[config.mk]
export PLATFORM = asap7
export DESIGN_NAME = flags_unit
export DESIGN_NICKNAME = d
export VERILOG_FILES = /design/src/rtl/flags_unit.sv
export SDC_FILE = /design/constraint.sdc
export NUM_CORES = 1
export LEC_CHECK = 0
export BUFFER_PORTS_ARGS = -buffer_cell BUFx4_ASAP7_75t_R
export CAP_MARGIN = 40
export CORE_MARGIN = 0.75
export CORE_UTILIZATION = 54
export CORNER = TC
export CTS_BUF_LIST = BUFx4_ASAP7_75t_R
export DETAILED_ROUTE_END_ITERATION = 16
export GPL_TIMING_DRIVEN = 0
export PLACE_DENSITY = 0.8
export SLEW_MARGIN = 0
export SYNTH_ARGS = -nofsm -noshare
export SYNTH_HDL_FRONTEND = slang
export SYNTH_SLANG_ARGS = --single-unit
[constraint.sdc]
# times in ps, capacitances in fF
create_clock -name clk -period 270 [get_ports clk]
set_input_delay 40.5 -clock clk [delete_from_list [all_inputs] [get_ports clk]]
set_output_delay 40.5 -clock clk [all_outputs]
set_load 2 [all_outputs]
[src/rtl/flags_unit.sv]
// flags_unit: registered condition flags for the execute/writeback boundary, with a
// LIFO flag stack for single-cycle save/restore on interrupt entry and return.
//
// Ports:
//   clk, rst_n            rising-edge clock, synchronous active-low reset
//   flag_we, flag_mask    flag update strobe and per-flag enables
//                         ([0] arith_carry [1] logic_carry [2] zero [3] sign [4] overflow)
//   is_sub                selects the subtraction overflow rule
//   data_in               ALU result
//   lhs_in, rhs_in        ALU operands (only the MSBs matter)
//   arith_carry_in,
//   logic_carry_in        carries from the ALU
//   carry_select_in       carry-source select, delayed alongside the flags
//   push, pop             flag-stack save / restore requests
//   err_clr               clears the sticky stack_err
//   arith_carry .. overflow, carry_select_d   registered flag word
//   stack_empty, stack_full, stack_err        stack status
//
// Flag word layout: {carry_select_d, overflow, sign, zero, logic_carry, arith_carry}.
module flags_unit #(
   parameter int unsigned WIDTH       = 8,
   parameter int unsigned STACK_DEPTH = 4
) (
   input  logic             clk,
   input  logic             rst_n,
   input  logic             flag_we,
   input  logic [4:0]       flag_mask,
   input  logic             is_sub,
   input  logic [WIDTH-1:0] data_in,
   input  logic [WIDTH-1:0] lhs_in,
   input  logic [WIDTH-1:0] rhs_in,
   input  logic             arith_carry_in,
   input  logic             logic_carry_in,
   input  logic [1:0]       carry_select_in,
   input  logic             push,
   input  logic             pop,
   input  logic             err_clr,
   output logic             arith_carry,
   output logic             logic_carry,
   output logic             zero,
   output logic             sign,
   output logic             overflow,
   output logic [1:0]       carry_select_d,
   output logic             stack_empty,
   output logic             stack_full,
   output logic             stack_err
);

   localparam int unsigned CntW = $clog2(STACK_DEPTH + 1);
   localparam int unsigned IdxW = (STACK_DEPTH > 1) ? $clog2(STACK_DEPTH) : 1;

   logic [4:0]      flags_q, flags_d;
   logic [1:0]      csel_q, csel_d;
   logic [CntW-1:0] count_q, count_d;
   logic            err_q, err_d;
   logic [6:0]      stack_q [STACK_DEPTH];

   logic            empty, full;
   logic            push_eff, pop_eff, err_set;
   logic [CntW-1:0] cnt_m1;
   logic [IdxW-1:0] wr_idx, rd_idx;
   logic            msb_l, msb_r, msb_d, ovf;

   // Only the operand MSBs feed the overflow rules.
   logic unused_opnd;
   assign unused_opnd = ^{lhs_in[WIDTH-2:0], rhs_in[WIDTH-2:0]};

   assign empty  = (count_q == '0);
   assign full   = (count_q == CntW'(STACK_DEPTH));
   assign cnt_m1 = count_q - CntW'(1);
   assign wr_idx = count_q[IdxW-1:0];
   assign rd_idx = cnt_m1[IdxW-1:0];

   // push and pop together cancel: nothing on the stack side happens.
   assign push_eff = push & ~pop & ~full;
   assign pop_eff  = pop & ~push & ~empty;
   assign err_set  = (push & ~pop & full) | (pop & ~push & empty);

   assign msb_l = lhs_in[WIDTH-1];
   assign msb_r = rhs_in[WIDTH-1];
   assign msb_d = data_in[WIDTH-1];
   assign ovf   = is_sub ? ((msb_l ^ msb_r) & (msb_l ^ msb_d))
                         : ((msb_l ^ msb_d) & (msb_d ^ msb_r));

   always_comb begin
      flags_d = flags_q;
      csel_d  = csel_q;
      // A successful restore overrides any ALU update in the same cycle.
      if (pop_eff) begin
         {csel_d, flags_d} = stack_q[rd_idx];
      end else if (flag_we) begin
         csel_d = carry_select_in;
         if (flag_mask[0]) flags_d[0] = arith_carry_in;
         if (flag_mask[1]) flags_d[1] = logic_carry_in;
         if (flag_mask[2]) flags_d[2] = (data_in == '0);
         if (flag_mask[3]) flags_d[3] = msb_d;
         if (flag_mask[4]) flags_d[4] = ovf;
      end
   end

   always_comb begin
      count_d = count_q;
      if (push_eff)     count_d = count_q + CntW'(1);
      else if (pop_eff) count_d = cnt_m1;
   end

   // A new error outranks a same-cycle clear.
   always_comb begin
      err_d = err_q;
      if (err_set)      err_d = 1'b1;
      else if (err_clr) err_d = 1'b0;
   end

   always_ff @(posedge clk) begin
      if (!rst_n) begin
         flags_q <= '0;
         csel_q  <= '0;
         count_q <= '0;
         err_q   <= 1'b0;
      end else begin
         flags_q <= flags_d;
         csel_q  <= csel_d;
         count_q <= count_d;
         err_q   <= err_d;
      end
   end

   // Stack contents are not reset; push saves the pre-update flag word.
   always_ff @(posedge clk) begin
      if (rst_n && push_eff) begin
         stack_q[wr_idx] <= {csel_q, flags_q};
      end
   end

   assign arith_carry    = flags_q[0];
   assign logic_carry    = flags_q[1];
   assign zero           = flags_q[2];
   assign sign           = flags_q[3];
   assign overflow       = flags_q[4];
   assign carry_select_d = csel_q;
   assign stack_empty    = empty;
   assign stack_full     = full;
   assign stack_err      = err_q;

endmodule

==> load_flow_metrics.sql <==
INSERT INTO impl_metrics (metric_group, metric, value, unit) VALUES
('run_status', 'run_status', 'complete, no violations', ''),
('finish', 'synthToLayoutAreaGrowth', '19.62', '%'),
('sta', 'worst_slew_margin_rel', '0.7395', ''),
('route', 'm2_length', '240', 'um'),
('worst_setup_path', 'arrival', '217', 'ps'),
('worst_setup_path', 'worst_setup_path_end_kind', 'output pin', ''),
('die', 'die_area', '80.69', 'um2'),
('clock_tree', 'root_buffer', 'BUFx4', ''),
('sta', 'timing.clock.skew', '3.509', 'ps'),
('route', 'm4_length', '47', 'um'),
('synthesis', 'synth-compound-area-share', '0.2377', ''),
('synthesis', 'synth_largest_type_area_fraction', '0.3761', ''),
('synthesis', 'synthesis.nets', '280', ''),
('synthesis', 'dominantRegCellSynth', 'DFFHQNx1', ''),
('route', 'drt_first_iter_violations', '42', ''),
('place', 'portBuffers', '35', ''),
('worst_setup_path', 'critical_path.max_stage_delay', '56', 'ps'),
('place', 'hpwlAfterDp', '450.2', 'um'),
('route', 'drt_first_pass_iters', '3', ''),
('worst_setup_path', 'r2r.worst_path.cells', '5', ''),
('worst_setup_path', 'critPathLaunchType', 'flip-flop', ''),
('clock_tree', 'htree_num_levels', '2', ''),
('finish', 'post_route_cells_drive_above_1_share', '0.4382', ''),
('sta', 'share_of_the_clock_period_used_by_the_worst_path_after_layout', '0.9523', ''),
('grt', 'grtUsageTotal', '0.09613', ''),
('finish', 'final_area', '36.17', 'um2'),
('die', 'start_util', '0.5566', ''),
('synthesis', 'synth_top_cells_by_count', '39 x DFFHQNx1, 35 x NAND2x1, 31 x INVx1, 26 x OA21x2, 21 x OA211x2', ''),
('synthesis', 'synth_simple_gate_area_frac', '0.2743', ''),
('synthesis', 'yosys_warnings', '1', ''),
('finish', 'design.final.nets', '322', ''),
('die', 'floorplan.die.width', '8.983', 'um'),
('synthesis', 'combinational_family_with_the_most_area_after_synthesis', 'simple AND/OR/NAND/NOR gates', ''),
('die', 'row_count', '27', ''),
('synthesis', 'syn_area_per_cell', '0.1260', 'um2'),
('synthesis', 'synth-adder-area-share', '0', ''),
('grt', 'grt_pass1_wl', '959', 'um'),
('sta', 'finalSetupViolations', '0', ''),
('worst_setup_path', 'reg2reg_to', 'stack_q[2][1]', ''),
('route', 'route.detailed.drc', '0', ''),
('route', 'vias', '2224', ''),
('grt', 'total_global_routing_overflow', '0', ''),
('route', 'postRouteAntennaNets', '0', ''),
('hold_path', 'hold_path_startpoint', 'err_clr', ''),
('worst_setup_path', 'crit_type', 'reg -> out', ''),
('worst_setup_path', 'worst_path_max_delay_cell', 'DFFHQNx1', ''),
('clock_tree', 'clkTransAtPathRegs', '25', 'ps'),
('die', 'floorplan.io_pins', '50', ''),
('die', 'fp.coreArea', '54.33', 'um2'),
('clock_tree', 'clock_latency', '57', 'ps'),
('synthesis', 'yosysMostFrequentCell', 'DFFHQNx1', ''),
('worst_setup_path', 'worst-path-max-fanout', '10', ''),
('worst_setup_path', 'setup.reg_to_reg.worst_slack', '14', 'ps'),
('sta', 'finalSetupTns', '0', 'ps'),
('worst_setup_path', 'worst_ep_required_time', '230', 'ps'),
('worst_setup_path', 'r2r-start', 'count_q[1]', ''),
('hold_path', 'holdCritPathClass', 'in -> reg', ''),
('hold_path', 'timing.hold.worst_path_depth', '3', ''),
('clock_tree', 'ctsHoldBuffers', '0', ''),
('synthesis', 'yosys-top-cells-area', 'DFFHQNx1 38%, NAND2x1 10%, OA21x2 8.8%, OA211x2 8.1%, AND3x1 4.6%', ''),
('sta', 'max_slew.worst_pin.slew', '83.35', 'ps'),
('sta', 'final_max_slew_viol_count', '0', ''),
('place', 'gp_routability_congestion', '0.5650', ''),
('grt', 'grt_max_degree', '20', ''),
('synthesis', 'synthesized_instance_count', '240', ''),
('synthesis', 'ys_types', '28', ''),
('place', 'placedInstanceArea', '35.39', 'um2'),
('die', 'die_h', '8.983', 'um'),
('grt', 'grt_pass1_vias', '2079', ''),
('clock_tree', 'cts-buffers-inserted', '5', ''),
('route', 'post_drt_wl_per_cell', '1.715', 'um');
## report_power, final
group | switching [mW] | internal, mW | total [mW]
registers | 0.0186 | 0.222 | 0.241
logic | 0.0465 | 0.0645 | 0.111
clock network | 0.0580 | 0.0428 | 0.101
total | 0.123 | 0.329 | 0.453
## critical path, delay by kind of cell, from the launching register on
family / cells / cell delay (ps)
simple gates: 1 / 27
buf+inv: 3 / 76
flops: 1 / 56
## state kept, by name, summed over array words and instances, names as in the netlist
name            count
carry_select_d      2
stack_q            28
flags_q             5
stack_err           1
count_q             3
## metal layers
layer | up-vias | track usage
M7 | - | 0
M6 | 0 | 0
M5 | 0 | 0.02423
M4 | 20 | 0.02887
M3 | 120 | 0.1877
M2 | 1190 | 0.2250
M1 | 894 | -
## per-stage QoR
stage          cells  hold WS (ps)  worst slack [ps]    util  total power [mW]
3_5_place_dp     329         55.02             21.09  0.6514            0.3585
3_3_place_gp     329         54.50             22.24  0.6514            0.3571
4_1_cts          337         19.10             3.965  0.6656            0.4530
5_1_grt          337         18.64             4.559  0.6659            0.4651
6_report         337         18.00             12.88  0.6659            0.4525
2_1_floorplan    240         53.46             44.53       -            0.3321
## what timing repair did
action / 4_1_cts / 5_1_grt
setup buffers: 1 / 0
pin swaps: 0 / 0
resized for setup: 0 / 1
endpoints found under the setup margin: 1 / 1
## area by class of cell
class,instances,area [um2]
repair buffers,36,3.660
clock inverters,2,0.1458
well taps,54,1.575
fillers,297,18.15
clock buffers,6,0.6124
plain buffers,14,1.429
multi-input cells,154,15.97
flip-flops and latches,39,11.37
inverters,32,1.414
## worst max-delay path by stage
stage               startpoint       endpoint  slack, ps  cells past startpoint
floorplan           count_q[1]  stack_q[2][0]         45                      4
global placement    count_q[1]  stack_q[2][4]         22                      4
detailed placement  count_q[1]  stack_q[2][1]         21                      4
CTS                 count_q[0]     stack_full          4                      4
global route        count_q[0]     stack_full          5                      4
finish              count_q[0]     stack_full         13                      4
## kinds of logic after synthesis
logic type,count (synthesis)
buffers and inverters,47
DFF,39
xor gates and xnor gates,3
and+or+nand+nor,86
AOI/OAI and AO/OA,65
## cells in the final DEF, fill, tap and decap left out, types with 6 or more instances in the layout
master,instances
OA21x2,26
OA211x2,21
DFFHQNx1,39
AND2x2,9
BUFx3,6
NAND2x1,35
INVx1,31
OR3x1,10
AOI21x1,11
BUFx4,41
AND3x1,16
Power figures use the tool's default switching activity.
